`src/rtl/packet_receiver_pkg.sv`:
```
// Shared slot layout and receiver state encodings for the packet link.
// The buffer-draining sender uses the same field offsets.
package packet_receiver_pkg;

  localparam int OFF_SRC_ID = 0;
  localparam int OFF_DST_ID = 1;
  localparam int OFF_SIZE   = 2;
  localparam int OFF_DATA   = 3;
  localparam int SIZE_BITS  = 3;

  typedef enum logic [2:0] {
    ST_IDLE    = 3'd0,
    ST_DST     = 3'd1,
    ST_SIZE    = 3'd2,
    ST_DATA    = 3'd3,
    ST_CRC     = 3'd4,
    ST_DISCARD = 3'd5
  } rx_state_t;

endpackage

```
`src/rtl/pkt_crc_xor.sv`:
```
// XOR checksum accumulator: clear, seed with first byte, or fold in a byte; 1-cycle update.
// No backpressure; clear wins over seed, seed wins over accumulate.
module pkt_crc_xor #(
  parameter int UWIDTH = 8
) (
  input  logic              clk,
  input  logic              rst,
  input  logic              clr,
  input  logic              seed,
  input  logic              acc,
  input  logic [UWIDTH-1:0] din,
  output logic [UWIDTH-1:0] crc
);

  logic [UWIDTH-1:0] crc_q;

  always_ff @(posedge clk or negedge rst) begin
    if (!rst) begin
      crc_q <= '0;
    end else if (clr) begin
      crc_q <= '0;
    end else if (seed) begin
      crc_q <= din;
    end else if (acc) begin
      crc_q <= crc_q ^ din;
    end
  end

  assign crc = crc_q;

endmodule

```
`src/rtl/packet_receiver.sv`:
```
// Byte-serial packet receiver: writes fields into the current buffer slot, commits good packets; 1-cycle registered outputs.
// No backpressure on the link; a full buffer at SRC causes the whole packet to be discarded.
module packet_receiver
  import packet_receiver_pkg::*;
#(
  parameter int UWIDTH    = 8,
  parameter int PTR_IN_SZ = 4
) (
  input  logic                 clk,
  input  logic                 rst,
  input  logic                 packet_valid,
  input  logic [UWIDTH-1:0]    packet_in,
  input  logic                 wfull,
  output logic                 wen,
  output logic [PTR_IN_SZ-1:0] waddr_in,
  output logic [UWIDTH-1:0]    wdata,
  output logic                 winc,
  output logic                 crc_err,
  output logic                 pkt_drop
);

  rx_state_t              state_q, state_n;
  logic [SIZE_BITS-1:0]   cnt_q, cnt_n;
  logic [PTR_IN_SZ-1:0]   off_q, off_n;
  logic                   prev_vld_q;

  logic                   wen_n, winc_n, crc_err_n, pkt_drop_n;
  logic [PTR_IN_SZ-1:0]   waddr_n;
  logic [UWIDTH-1:0]      wdata_n;

  logic                   crc_clr, crc_seed, crc_acc;
  logic [UWIDTH-1:0]      crc_val;
  logic [SIZE_BITS-1:0]   size_field;

  assign size_field = packet_in[SIZE_BITS-1:0];

  pkt_crc_xor #(.UWIDTH(UWIDTH)) u_crc (
    .clk  (clk),
    .rst  (rst),
    .clr  (crc_clr),
    .seed (crc_seed),
    .acc  (crc_acc),
    .din  (packet_in),
    .crc  (crc_val)
  );

  always_comb begin
    state_n    = state_q;
    cnt_n      = cnt_q;
    off_n      = off_q;
    wen_n      = 1'b0;
    waddr_n    = waddr_in;
    wdata_n    = wdata;
    winc_n     = 1'b0;
    crc_err_n  = 1'b0;
    pkt_drop_n = 1'b0;
    crc_clr    = 1'b0;
    crc_seed   = 1'b0;
    crc_acc    = 1'b0;

    case (state_q)
      ST_IDLE: begin
        if (packet_valid) begin
          // A byte with no idle gap before it is trailing junk of the previous packet.
          if (prev_vld_q || wfull) begin
            pkt_drop_n = 1'b1;
            state_n    = ST_DISCARD;
          end else begin
            wen_n    = 1'b1;
            waddr_n  = PTR_IN_SZ'(OFF_SRC_ID);
            wdata_n  = packet_in;
            crc_seed = 1'b1;
            state_n  = ST_DST;
          end
        end
      end

      ST_DST: begin
        if (!packet_valid) begin
          pkt_drop_n = 1'b1;
          crc_clr    = 1'b1;
          state_n    = ST_IDLE;
        end else begin
          wen_n   = 1'b1;
          waddr_n = PTR_IN_SZ'(OFF_DST_ID);
          wdata_n = packet_in;
          crc_acc = 1'b1;
          state_n = ST_SIZE;
        end
      end

      ST_SIZE: begin
        if (!packet_valid) begin
          pkt_drop_n = 1'b1;
          crc_clr    = 1'b1;
          state_n    = ST_IDLE;
        end else if (size_field == '0) begin
          pkt_drop_n = 1'b1;
          crc_clr    = 1'b1;
          state_n    = ST_DISCARD;
        end else begin
          wen_n   = 1'b1;
          waddr_n = PTR_IN_SZ'(OFF_SIZE);
          wdata_n = packet_in;
          crc_acc = 1'b1;
          cnt_n   = size_field;
          off_n   = PTR_IN_SZ'(OFF_DATA);
          state_n = ST_DATA;
        end
      end

      ST_DATA: begin
        if (!packet_valid) begin
          pkt_drop_n = 1'b1;
          crc_clr    = 1'b1;
          state_n    = ST_IDLE;
        end else begin
          wen_n   = 1'b1;
          waddr_n = off_q;
          wdata_n = packet_in;
          crc_acc = 1'b1;
          off_n   = off_q + PTR_IN_SZ'(1);
          cnt_n   = cnt_q - SIZE_BITS'(1);
          if (cnt_q == SIZE_BITS'(1)) begin
            state_n = ST_CRC;
          end
        end
      end

      ST_CRC: begin
        if (!packet_valid) begin
          pkt_drop_n = 1'b1;
          state_n    = ST_IDLE;
        end else begin
          wen_n   = 1'b1;
          waddr_n = off_q;
          wdata_n = packet_in;
          // Running XOR already covers SRC..last DATA, so compare before folding.
          if (packet_in == crc_val) begin
            winc_n = 1'b1;
          end else begin
            crc_err_n = 1'b1;
          end
          state_n = ST_IDLE;
        end
        crc_clr = 1'b1;
      end

      ST_DISCARD: begin
        if (!packet_valid) begin
          state_n = ST_IDLE;
        end
      end

      default: begin
        state_n = ST_IDLE;
      end
    endcase
  end

  always_ff @(posedge clk or negedge rst) begin
    if (!rst) begin
      state_q    <= ST_IDLE;
      cnt_q      <= '0;
      off_q      <= '0;
      prev_vld_q <= 1'b0;
      wen        <= 1'b0;
      waddr_in   <= '0;
      wdata      <= '0;
      winc       <= 1'b0;
      crc_err    <= 1'b0;
      pkt_drop   <= 1'b0;
    end else begin
      state_q    <= state_n;
      cnt_q      <= cnt_n;
      off_q      <= off_n;
      prev_vld_q <= packet_valid;
      wen        <= wen_n;
      waddr_in   <= waddr_n;
      wdata      <= wdata_n;
      winc       <= winc_n;
      crc_err    <= crc_err_n;
      pkt_drop   <= pkt_drop_n;
    end
  end

endmodule

```
`config.mk`:
```
export PLATFORM = asap7
export DESIGN_NAME = packet_receiver
export DESIGN_NICKNAME = d
export VERILOG_FILES = /design/src/rtl/packet_receiver_pkg.sv /design/src/rtl/pkt_crc_xor.sv /design/src/rtl/packet_receiver.sv
export SDC_FILE = /design/constraint.sdc
export NUM_CORES = 1
export LEC_CHECK = 0
export ABC_AREA = 1
export BUFFER_PORTS_ARGS = -buffer_cell BUFx2_ASAP7_75t_R
export CELL_PAD_IN_SITES_DETAIL_PLACEMENT = 1
export CELL_PAD_IN_SITES_GLOBAL_PLACEMENT = 1
export CORE_AREA = 1 1 9.7 9.9
export CORNER = TC
export DETAILED_ROUTE_END_ITERATION = 12
export DIE_AREA = 0 0 10.7 10.9
export PLACE_DENSITY = 0.89
export SETUP_SLACK_MARGIN = 5.0
export SYNTH_ARGS = -nofsm -noshare
export SYNTH_HDL_FRONTEND = slang
export SYNTH_HIERARCHICAL = 1
export SYNTH_MINIMUM_KEEP_SIZE = 0
export SYNTH_SLANG_ARGS = --single-unit
```
`constraint.sdc`:
```
# times in ps, capacitances in fF
create_clock -name clk -period 785 [get_ports clk]
set_input_delay 157 -clock clk [delete_from_list [all_inputs] [get_ports clk]]
set_output_delay 157 -clock clk [all_outputs]
set_load 5 [all_outputs]
```
==> reports/metrics.cfg, run 1 <==
[placement]
port_buffers=27
gp_congestion=0.5365
post-dp-hpwl_um=539.9

[final_layout]
final_standard_cell_utilization_of_the_core_pct=57.79
nFillCells=533
final_layout_size_suffix_gt1_share_pct=29.54
fin_nets=336
antenna_cells_inserted=0
area_delta_synth_final_pct=12.98

[yosys]
synthMostInstantiatedCell=INVx1_ASAP7_75t_R
synth_cells=263
yosys_top_cell_area_share_pct=34.75
dominantRegCellSynth=DFFASRHQNx1_ASAP7_75t_R
synth-async-reset-ratio_pct=100.0
leading_post_synthesis_cells_by_instance_count=INVx1_ASAP7_75t_R, DFFASRHQNx1_ASAP7_75t_R, OAI21x1_ASAP7_75t_R
synth.cell_area_um2=38.19
yosys_warnings=33
synth.yosys.seq_area_share_pct=34.75
synthesis.area_per_instance_um2=0.1452
number_of_register_bits_inferred_by_synthesis=35
yosysTopAreaCell=DFFASRHQNx1_ASAP7_75t_R
yosys.cell_types.count=31
synthTopCellsByArea=DFFASRHQNx1_ASAP7_75t_R, OAI21x1_ASAP7_75t_R, NAND3x2_ASAP7_75t_R

[drt]
route.detailed.drc=0
routed_wire_length_per_instance_um=1.738
wl_um=676
vias=2284
drtIter0Drc=47
drtAntennaViolNets=0
viasPerCell=5.871
first_pass_iters=2

[sta]
timing_max_transition_violations_final=0
fmax_mhz=2527
setup_viol=0
worst_slew_margin_rel_pct=35.77
totalNegativeSetupSlack_ps=0
tightestPinTransition_ps=205.5
hold_viol=0
finalCritPeriodShare_pct=50.42
fin_worst_skew_ps=6.025
timing.hold.ws_ps=66.08
min_period_ps=395.8
grt_setup_unrepaired=no

[die]
chipWidth_um=10.70
chipHeight_um=10.90
design.core.area_um2=74.65
ioPinCount=28
num_rows=32
floorplan.die_area_um2=116.6
start_util_pct=51.15

[setup_path]
critPathArrivalTime_ps=440
worst-endpoint-required_ps=829
path_max_fanout=14
kind_of_start_point_of_the_critical_path=register
type_of_the_worst_setup_path=register to register
critical_path.endpoint_type=register

[clocking]
cts.repair.resized=0
insertion_delay_ps=53
clockBufferDepth=2
htree_levels=2
holdBufCountCts=0
root_buffer=BUFx2_ASAP7_75t_R
cts.sinks=35
number_of_buffers_added_by_the_clock_tree_synthesis_step=5
cts_tree=built
clkTransAtPathRegs_ps=35
post-cts-setup-buffers=0

[global_routing]
grt_remaining_overflow=0
maximum_number_of_pins_on_one_net_before_global_route_repair=36
overall_track_demand_over_capacity_in_global_routing_pct=7.749
grt_first_pass_wirelength_um=1142
number_of_global_route_vias_before_repair=2344

[run_status]
status=finished, final reports clean

[pwr]
p_per_area_nw_per_um2=7435
max-vdd-ir-drop_mv=1.645
power_leakage_nw=28.27
tot_pwr_w=0.0003208

[flow_run]
drv_cap=0

[hold_path]
hold_path.class=register to register

critical path, cell delays in order, from the launching register on:
cell and delay [ps]:
DFFASRHQNx1_ASAP7_75t_R 107, INVx3_ASAP7_75t_R 28, NOR2x2_ASAP7_75t_R 22, NAND3x1_ASAP7_75t_R 19
OAI21x1_ASAP7_75t_R 71, NOR2x1_ASAP7_75t_R 80, NAND2x1_ASAP7_75t_R 39, OAI21x1_ASAP7_75t_R 16
layer usage:
layer / wire length [um] / part of all wire (%) / track usage, %
M2: 238 / 35 / 16.02
M3: 371 / 55 / 16.95
M4: 39 / 5.8 / 1.914
M5: 27 / 4.0 / 2.512
M6: 0 / 0 / 0
M7: 0 / 0 / 0
cells in the final DEF (no fill, tap or decap):
cell type / count
AND4x1_ASAP7_75t_R: 2
AOI22x1_ASAP7_75t_R: 1
AND3x4_ASAP7_75t_R: 1
OAI21x1_ASAP7_75t_R: 35
BUFx3_ASAP7_75t_R: 1
OR2x2_ASAP7_75t_R: 1
AND3x1_ASAP7_75t_R: 1
BUFx6f_ASAP7_75t_R: 1
NOR2x2_ASAP7_75t_R: 3
TIEHIx1_ASAP7_75t_R: 35
OR3x1_ASAP7_75t_R: 3
XNOR2x2_ASAP7_75t_R: 4
INVx1_ASAP7_75t_R: 47
AO21x1_ASAP7_75t_R: 10
AOI211x1_ASAP7_75t_R: 1
XOR2x2_ASAP7_75t_R: 14
AOI21x1_ASAP7_75t_R: 5
NAND2x2_ASAP7_75t_R: 10
BUFx2_ASAP7_75t_R: 34
OR3x2_ASAP7_75t_R: 1
AND2x2_ASAP7_75t_R: 6
DFFASRHQNx1_ASAP7_75t_R: 35
NAND3x1_ASAP7_75t_R: 10
NAND3x2_ASAP7_75t_R: 10
NOR2x1_ASAP7_75t_R: 19
INVx6_ASAP7_75t_R: 1
OA21x2_ASAP7_75t_R: 3
NOR3x1_ASAP7_75t_R: 1
INVx3_ASAP7_75t_R: 3
INVx5_ASAP7_75t_R: 1
BUFx10_ASAP7_75t_R: 2
NAND2x1_ASAP7_75t_R: 24
per-stage QoR:
step / setup slack (ps) / instance area, um^2 / std cells
floorplan: 416.0 / 39.63 / 296
global placement: 349.3 / 42.08 / 379
detailed placement: 349.0 / 42.43 / 381
CTS: 394.9 / 43.14 / 389
global route: 374.9 / 43.14 / 389
finish: 389.2 / 43.14 / 389
state kept, by name, indices dropped and copies added (netlist names):
| name | cells |
|---|---|
| winc | 1 |
| state_q | 3 |
| pkt_drop | 1 |
| cnt_q | 3 |
| waddr_in | 4 |
| wen | 1 |
| prev_vld_q | 1 |
| crc_err | 1 |
| off_q | 4 |
| u_crc/crc | 8 |
| wdata | 8 |
kinds of logic after synthesis:
| group | count (synthesis) | synth area share [%] |
|---|---|---|
| DFF | 35 | 34.75 |
| AOI/OAI and AO/OA | 55 | 16.15 |
| and+or+nand+nor | 92 | 30.93 |
| xor gates and xnor gates | 18 | 7.560 |
| other | 2 | 0.2291 |
| buffers and inverters | 61 | 10.39 |
final cells by class:
type	instances	area [um^2]	area share, %
tap	64	1.866	4.326
clock buffer	8	0.7144	1.656
timing repair buffer	30	2.406	5.576
sequential	35	13.27	30.75
tie	35	1.531	3.548
multi-input combinational	165	20.86	48.36
inverter	52	2.493	5.779
final timing paths:
kind | start | endpoint | slack (ps) | cells after the start
worst max-delay path | state_q[2]$_DFFE_PN0P_ | u_crc/crc[1]$_DFFE_PN0P_ | 389 | 7
worst min register to register | off_q[1]$_DFFE_PN0P_ | off_q[1]$_DFFE_PN0P_ | 66 | 1
worst max register to register | state_q[2]$_DFFE_PN0P_ | u_crc/crc[1]$_DFFE_PN0P_ | 389 | 7
min in group asynchronous | rst | off_q[0]$_DFFE_PN0P_ | 127 | 1
worst min-delay path | off_q[1]$_DFFE_PN0P_ | off_q[1]$_DFFE_PN0P_ | 66 | 1
max in group asynchronous | rst | wen$_DFF_PN0_ | 622 | 1
power by group:
group | switching [W] | internal, W
Sequential | 0.0000164 | 0.0000743
Combinational | 0.000125 | 0.0000733
Clock | 0.0000178 | 0.0000143
Total | 0.000159 | 0.000162
Power figures use the tool's default switching activity.
==> run 2: changes to the inputs <==
--- a/config.mk
+++ b/config.mk
@@ -9,11 +9,11 @@
 export BUFFER_PORTS_ARGS = -buffer_cell BUFx2_ASAP7_75t_R
 export CELL_PAD_IN_SITES_DETAIL_PLACEMENT = 1
 export CELL_PAD_IN_SITES_GLOBAL_PLACEMENT = 1
-export CORE_AREA = 1 1 9.7 9.9
+export CORE_AREA = 1 1 10 10.2
 export CORNER = TC
 export DETAILED_ROUTE_END_ITERATION = 12
-export DIE_AREA = 0 0 10.7 10.9
-export PLACE_DENSITY = 0.89
+export DIE_AREA = 0 0 11 11.2
+export PLACE_DENSITY = 0.85
 export SETUP_SLACK_MARGIN = 5.0
 export SYNTH_ARGS = -nofsm -noshare
 export SYNTH_HDL_FRONTEND = slang
==> constraint.sdc (replaced) <==
# times in ps, capacitances in fF
create_clock -name clk -period 400 [get_ports clk]
set_input_delay 80 -clock clk [delete_from_list [all_inputs] [get_ports clk]]
set_output_delay 80 -clock clk [all_outputs]
set_load 5 [all_outputs]
==> run 2 against run 1 <==
  * Via count shrank 0.18%
  * Highest routed layer unchanged
  * Design area unchanged
  * Utilization is 3.8 points lower
  * Hold slack got worse by 29 ps
  * Critical path depth unchanged
  * Die area rose by 5.6%
  * Final cell count increased by 0.77%
==> reports/metrics.cfg, run 2 (synthesis results as in run 1) <==
[sta]
worst_slew_margin_rel_pct=49.51  ; +14 points
totalNegativeSetupSlack_ps=0  ; unchanged
grt_setup_unrepaired=no
timing.hold.ws_ps=36.71  ; -29.37 ps
finalCritPeriodShare_pct=86.84  ; +36 points
setup_viol=0  ; unchanged
hold_viol=0  ; unchanged
fmax_mhz=2879  ; +14%
fin_worst_skew_ps=5.492  ; -0.5335 ps
tightestPinTransition_ps=161.6  ; -43.97 ps
min_period_ps=347.4  ; -48.39 ps
timing_max_transition_violations_final=0  ; unchanged

[final_layout]
mostFrequentLayoutCell=INVx1_ASAP7_75t_R
area_delta_synth_final_pct=12.98  ; unchanged
finalInstanceArea_um2=43.14  ; unchanged
antenna_cells_inserted=0  ; unchanged
final_layout_size_suffix_gt1_share_pct=29.75  ; +0.22 points
mostFrequentLayoutCells=INVx1_ASAP7_75t_R, OAI21x1_ASAP7_75t_R, DFFASRHQNx1_ASAP7_75t_R, TIEHIx1_ASAP7_75t_R, BUFx2_ASAP7_75t_R
fin_nets=337  ; +0.30%

[global_routing]
grt_remaining_overflow=0  ; unchanged
number_of_global_route_vias_before_repair=2358  ; +0.60%
maximum_number_of_pins_on_one_net_before_global_route_repair=36  ; unchanged
grt_first_pass_wirelength_um=1093  ; -4.3%
overall_track_demand_over_capacity_in_global_routing_pct=6.933  ; -0.82 points

[setup_path]
type_of_the_worst_setup_path=register to register
critPathArrivalTime_ps=396  ; -44 ps
path_max_fanout=9  ; -5
kind_of_start_point_of_the_critical_path=register
critical_path.endpoint_type=register
worst-endpoint-required_ps=448  ; -381 ps

[placement]
post-dp-hpwl_um=528.5  ; -2.1%
port_buffers=27  ; unchanged
gp_congestion=0.5199  ; -3.1%
detailed_place.area_um2=42.40  ; about the same

[pwr]
p_per_area_nw_per_um2=14490  ; +95%
power_leakage_nw=28.01  ; -0.92%
max-vdd-ir-drop_mv=2.880  ; +75%

[drt]
drtIter0Drc=28  ; -40%
detailroute.wirelength.m3_um=338  ; -8.9%
route.m4.wl_um=46  ; +18%
wl_um=641  ; -5.2%
first_pass_iters=3  ; +1
wl_m2_um=234  ; -1.7%
routed_wire_length_per_instance_um=1.635  ; -5.9%
vias=2280  ; -0.18%
drtAntennaViolNets=0  ; unchanged
viasPerCell=5.816  ; -0.94%
route.detailed.drc=0  ; unchanged

[run_status]
status=finished, final reports clean

[clocking]
clkTransAtPathRegs_ps=37  ; about the same
holdBufCountCts=0  ; unchanged
cts.sinks=35  ; unchanged
htree_levels=2  ; unchanged
cts.repair.resized=0  ; unchanged
post-cts-setup-buffers=0  ; unchanged
cts_tree=built
root_buffer=BUFx2_ASAP7_75t_R
insertion_delay_ps=54  ; about the same
number_of_buffers_added_by_the_clock_tree_synthesis_step=5  ; unchanged
clockBufferDepth=2  ; unchanged

[die]
chipHeight_um=11.20  ; +2.8%
design.core.area_um2=79.87  ; +7.0%
ioPinCount=28  ; unchanged
num_rows=33  ; +3.1%
chipWidth_um=11  ; +2.8%
start_util_pct=47.81  ; -3.3 points
floorplan.die_area_um2=123.2  ; +5.6%

[flow_run]
drv_cap=0  ; unchanged

[hold_path]
hold_path.class=primary input to register

==> run 2: cell count changes in the layout (fill, tap and decap cells not counted) <==
cell / delta
BUFx10_ASAP7_75t_R: -1
INVx5_ASAP7_75t_R: +1
INVx3_ASAP7_75t_R: +1
BUFx3_ASAP7_75t_R: +3
BUFx2_ASAP7_75t_R: -2
BUFx6f_ASAP7_75t_R: -1
==> run 2: final cells by class <==
cell class	count	area, um^2
clock buffer	6	0.5686
clock inverter	2	0.1750
fill	562	36.73
inverter	52	2.493
multi-input combinational	165	20.86
sequential	35	13.27
tap	66	1.925
tie	35	1.531
timing repair buffer	31	2.318
==> run 2: critical path: stages, from the launching register on <==
cell and delay, ps:
DFFASRHQNx1_ASAP7_75t_R 105, INVx3_ASAP7_75t_R 28, NOR2x2_ASAP7_75t_R 22, NAND3x1_ASAP7_75t_R 18
OAI21x1_ASAP7_75t_R 51, NOR2x1_ASAP7_75t_R 65, NAND2x1_ASAP7_75t_R 36, OAI21x1_ASAP7_75t_R 15
==> run 2: through the flow <==
step                total power (W)  setup WS (ps)  std cells  utilization, %
floorplan                 0.0005284          99.31        296               -
global placement          0.0005618          61.83        384           53.09
detailed placement        0.0005693          55.48        384           53.09
CTS                       0.0006325          50.82        392           54.02
global route              0.0006530          40.49        392           54.02
finish                    0.0006252          52.62        392           54.02
==> run 2: path summary, 6_finish.rpt <==
path,from,endpoint,slack [ps],depth (start not counted)
max in group asynchronous,rst,u_crc/crc[7]$_DFFE_PN0P_,314,1
worst max-delay path,state_q[2]$_DFFE_PN0P_,u_crc/crc[1]$_DFFE_PN0P_,53,7
worst max register to register,state_q[2]$_DFFE_PN0P_,u_crc/crc[1]$_DFFE_PN0P_,53,7
worst min-delay path,packet_valid,prev_vld_q$_DFF_PN0_,37,1
worst min register to register,off_q[1]$_DFFE_PN0P_,off_q[1]$_DFFE_PN0P_,64,1
min in group asynchronous,rst,off_q[0]$_DFFE_PN0P_,47,1
==> run 2: routing by layer <==
layer  share of wire (%)  track usage (%)
M3                    53            15.29
M5                   3.3            1.957
M4                   7.2            1.786
M2                    37            14.50
M6                     0                0
M7                     0                0
==> run 2: power by group <==
part | internal, W | total, W | switching [W]
clock | 0.0000258 | 0.0000642 | 0.0000384
combinational | 0.000141 | 0.000383 | 0.000242
sequential | 0.000146 | 0.000178 | 0.0000321
==> run 3: changes to the inputs <==
--- a/config.mk
+++ b/config.mk
@@ -13,6 +13,7 @@
 export CORNER = TC
 export DETAILED_ROUTE_END_ITERATION = 12
 export DIE_AREA = 0 0 11 11.2
+export GPL_TIMING_DRIVEN = 0
 export PLACE_DENSITY = 0.85
 export SETUP_SLACK_MARGIN = 5.0
 export SYNTH_ARGS = -nofsm -noshare
==> run 3 against run 2 <==
  * Largest cell class unchanged
  * Sequential share of layout area down 0.81 points
  * Via count up 0.22%
  * Clock skew down 0.50 ps
  * Combinational power up 5.5%
  * Highest routed layer unchanged
  * Register-to-register slack better by 8 ps
  * Hold slack worse by 12 ps
  * Clock power up 3%
  * Critical endpoint is now u_crc/crc[2]$_DFFE_PN0P_
  * Non-clock buffer count up 5
  * Sequential cell count unchanged
  * Sequential power down 2%
==> reports/metrics.cfg, run 3 (synthesis results as in run 1) <==
[run_status]
status=finished, final reports clean

[pwr]
switching_share_pct=48.20  ; -1.8 points
combinational_group_share_of_total_power_pct=62.7  ; +1.4 points
clock_power_share_pct=10.3  ; about the same
power.sequential.fraction_pct=27.0  ; -1.4 points
p_int_w=0.0003334  ; +6.7%
total_switching_power_w=0.0003102  ; -0.81%
power_leakage_nw=30.56  ; +9.1%
tot_pwr_w=0.0006435  ; +2.9%
p_per_area_nw_per_um2=14520  ; +0.22%
max-vdd-ir-drop_mv=4.138  ; +44%

[setup_path]
cpMaxStageDelayCell=DFFASRHQNx1_ASAP7_75t_R
reg2reg_slack_ps=61  ; +8 ps
cp_common_cell=NAND2x1_ASAP7_75t_R
kind_of_start_point_of_the_critical_path=register
startpoint=state_q[1]$_DFFE_PN0P_
regToRegStartpoint=state_q[1]$_DFFE_PN0P_
critical-path-top-delay-family=simple AND/OR/NAND/NOR gates
worst-endpoint-required_ps=446  ; -2 ps
type_of_the_worst_setup_path=register to register
crit_chain=INVx6 > NAND3x2 > OAI21x1 > NAND2x1 > NAND2x1 > NOR2x1 > NAND2x1 > OAI21x1
cp_num_buf_inv=1  ; unchanged
critPathArrivalTime_ps=386  ; -10 ps
r2r_end=u_crc/crc[2]$_DFFE_PN0P_
path_max_fanout=8  ; -1
worst_path_largest_cell_delay_ps=102  ; -4 ps
rr_worst_depth=8  ; +1
critical_path.endpoint_type=register

[clocking]
number_of_buffers_added_by_the_clock_tree_synthesis_step=5  ; unchanged
root_buffer=BUFx2_ASAP7_75t_R
cts.sinks=35  ; unchanged
holdBufCountCts=0  ; unchanged
post-cts-setup-buffers=0  ; unchanged
clkTransAtPathRegs_ps=33  ; -3 ps
clockBufferDepth=2  ; unchanged
htree_levels=2  ; unchanged
insertion_delay_ps=52  ; -2 ps
cts.repair.resized=0  ; unchanged
cts_tree=built

[final_layout]
area_delta_synth_final_pct=16.04
final_standard_cell_utilization_of_the_core_pct=55.48  ; +1.5 points
mostFrequentLayoutCell=INVx1_ASAP7_75t_R
antenna_cells_inserted=0  ; unchanged
final_layout_size_suffix_gt1_share_pct=30.82  ; +1.1 points
fin_nets=342  ; +1.5%
mostFrequentLayoutCells=INVx1_ASAP7_75t_R, OAI21x1_ASAP7_75t_R, DFFASRHQNx1_ASAP7_75t_R, TIEHIx1_ASAP7_75t_R, BUFx2_ASAP7_75t_R

[hold_path]
hold-path-endpoint=prev_vld_q$_DFF_PN0_
timing.hold.worst_path_depth=1  ; unchanged
hold_path.class=primary input to register
worstHoldStart=packet_valid

[sta]
hold_viol=0  ; unchanged
layout_setup_ws_ps=60.54  ; +7.922 ps
fin_worst_skew_ps=4.988  ; -0.5035 ps
grt_setup_unrepaired=no
worst_slew_margin_rel_pct=49.49  ; about the same
finalCritPeriodShare_pct=84.86  ; -2.0 points
totalNegativeSetupSlack_ps=0  ; unchanged
setup_viol=0  ; unchanged
tightestPinTransition_ps=161.6  ; +0.05101 ps
min_period_ps=339.5  ; -7.922 ps
fmax_mhz=2946  ; +2.3%
timing_max_transition_violations_final=0  ; unchanged

[drt]
drtIter0Drc=37  ; +32%
route.detailed.drc=0  ; unchanged
first_pass_iters=2  ; -1
vias=2285  ; +0.22%
routed_wire_length_per_instance_um=1.516  ; -7.3%
drtAntennaViolNets=0  ; unchanged
wl_um=602  ; -6.1%
viasPerCell=5.756  ; -1.0%

[die]
ioPinCount=28  ; unchanged
num_rows=33  ; unchanged
chipHeight_um=11.20  ; unchanged
chipWidth_um=11  ; unchanged
floorplan.die_area_um2=123.2  ; unchanged
start_util_pct=47.81  ; unchanged
design.core.area_um2=79.87  ; unchanged

[global_routing]
grt_remaining_overflow=0  ; unchanged
number_of_global_route_vias_before_repair=2367  ; +0.38%
maximum_number_of_pins_on_one_net_before_global_route_repair=36  ; unchanged
overall_track_demand_over_capacity_in_global_routing_pct=6.624  ; -0.31 points
grt_first_pass_wirelength_um=1055  ; -3.5%

[placement]
port_buffers=27  ; unchanged
post-dp-hpwl_um=502.1  ; -5.0%
gp_congestion=0.5207  ; +0.15%
place_ws_ps=46.12  ; -9.359 ps

[flow_run]
drv_cap=0  ; unchanged

## run 3: cell types whose count changed in the layout (fill, tap and decap cells not counted)
cell / change
BUFx6f_ASAP7_75t_R: +6
BUFx8_ASAP7_75t_R: +2
INVx5_ASAP7_75t_R: -1
BUFx2_ASAP7_75t_R: +2
BUFx3_ASAP7_75t_R: -4
BUFx10_ASAP7_75t_R: -1
BUFx12f_ASAP7_75t_R: +2
INVx3_ASAP7_75t_R: -1
## run 3: power by group through the flow
| stage | sequential, W | clock, W | combinational (W) |
|---|---|---|---|
| 2_1_floorplan | 0.000175 | 0 | 0.000354 |
| 3_3_place_gp | 0.000176 | 0 | 0.000402 |
| 3_5_place_dp | 0.000178 | 0 | 0.000407 |
| 4_1_cts | 0.000174 | 0.0000673 | 0.000408 |
| 5_1_grt | 0.000176 | 0.0000700 | 0.000425 |
| 6_report | 0.000174 | 0.0000662 | 0.000404 |
## run 3: worst max-delay path by stage
stage | endpoint | slack [ps] | cells past startpoint
after floorplan | u_crc/crc[3]$_DFFE_PN0P_ | 99 | 8
after global placement | u_crc/crc[5]$_DFFE_PN0P_ | 48 | 8
after detailed placement | u_crc/crc[1]$_DFFE_PN0P_ | 46 | 8
after CTS | u_crc/crc[1]$_DFFE_PN0P_ | 58 | 8
after global routing | u_crc/crc[4]$_DFFE_PN0P_ | 43 | 8
final | u_crc/crc[2]$_DFFE_PN0P_ | 61 | 8
## run 3: worst register-to-register path, delay by kind of cell, from the launching register on
family                 cells  stage delay, ps
AO/OA/AOI/OAI              2              60
buffers and inverters      1              25
flip-flops                 1             102
AND/OR/NAND/NOR            5             147
## run 3: final cells by class
cell class | count | area [um^2]
multi-input combinational | 165 | 20.86
inverter | 52 | 2.493
buffer | 9 | 1.473
fill | 579 | 35.56
sequential | 35 | 13.27
clock buffer | 8 | 0.7873
timing repair buffer | 27 | 1.968
tie | 35 | 1.531
tap | 66 | 1.925
## run 3: metal layers
| metal | vias up | global-route usage (%) | wire, um |
|---|---|---|---|
| M1 | 902 | - | - |
| M2 | 1292 | 13.40 | 224 |
| M3 | 68 | 14.73 | 328 |
| M4 | 23 | 2.013 | 32 |
| M5 | 0 | 1.889 | 17 |
| M6 | 0 | 0 | 0 |
| M7 | - | 0 | 0 |
## run 3: through the flow
stage	hold WS (ps)	instance area (um^2)	instances
after floorplan	58.84	39.63	296
after global placement	65.91	43.52	389
after detailed placement	67.26	43.52	389
after CTS	23.13	44.31	397
after global routing	20.80	44.31	397
final	25.16	44.31	397
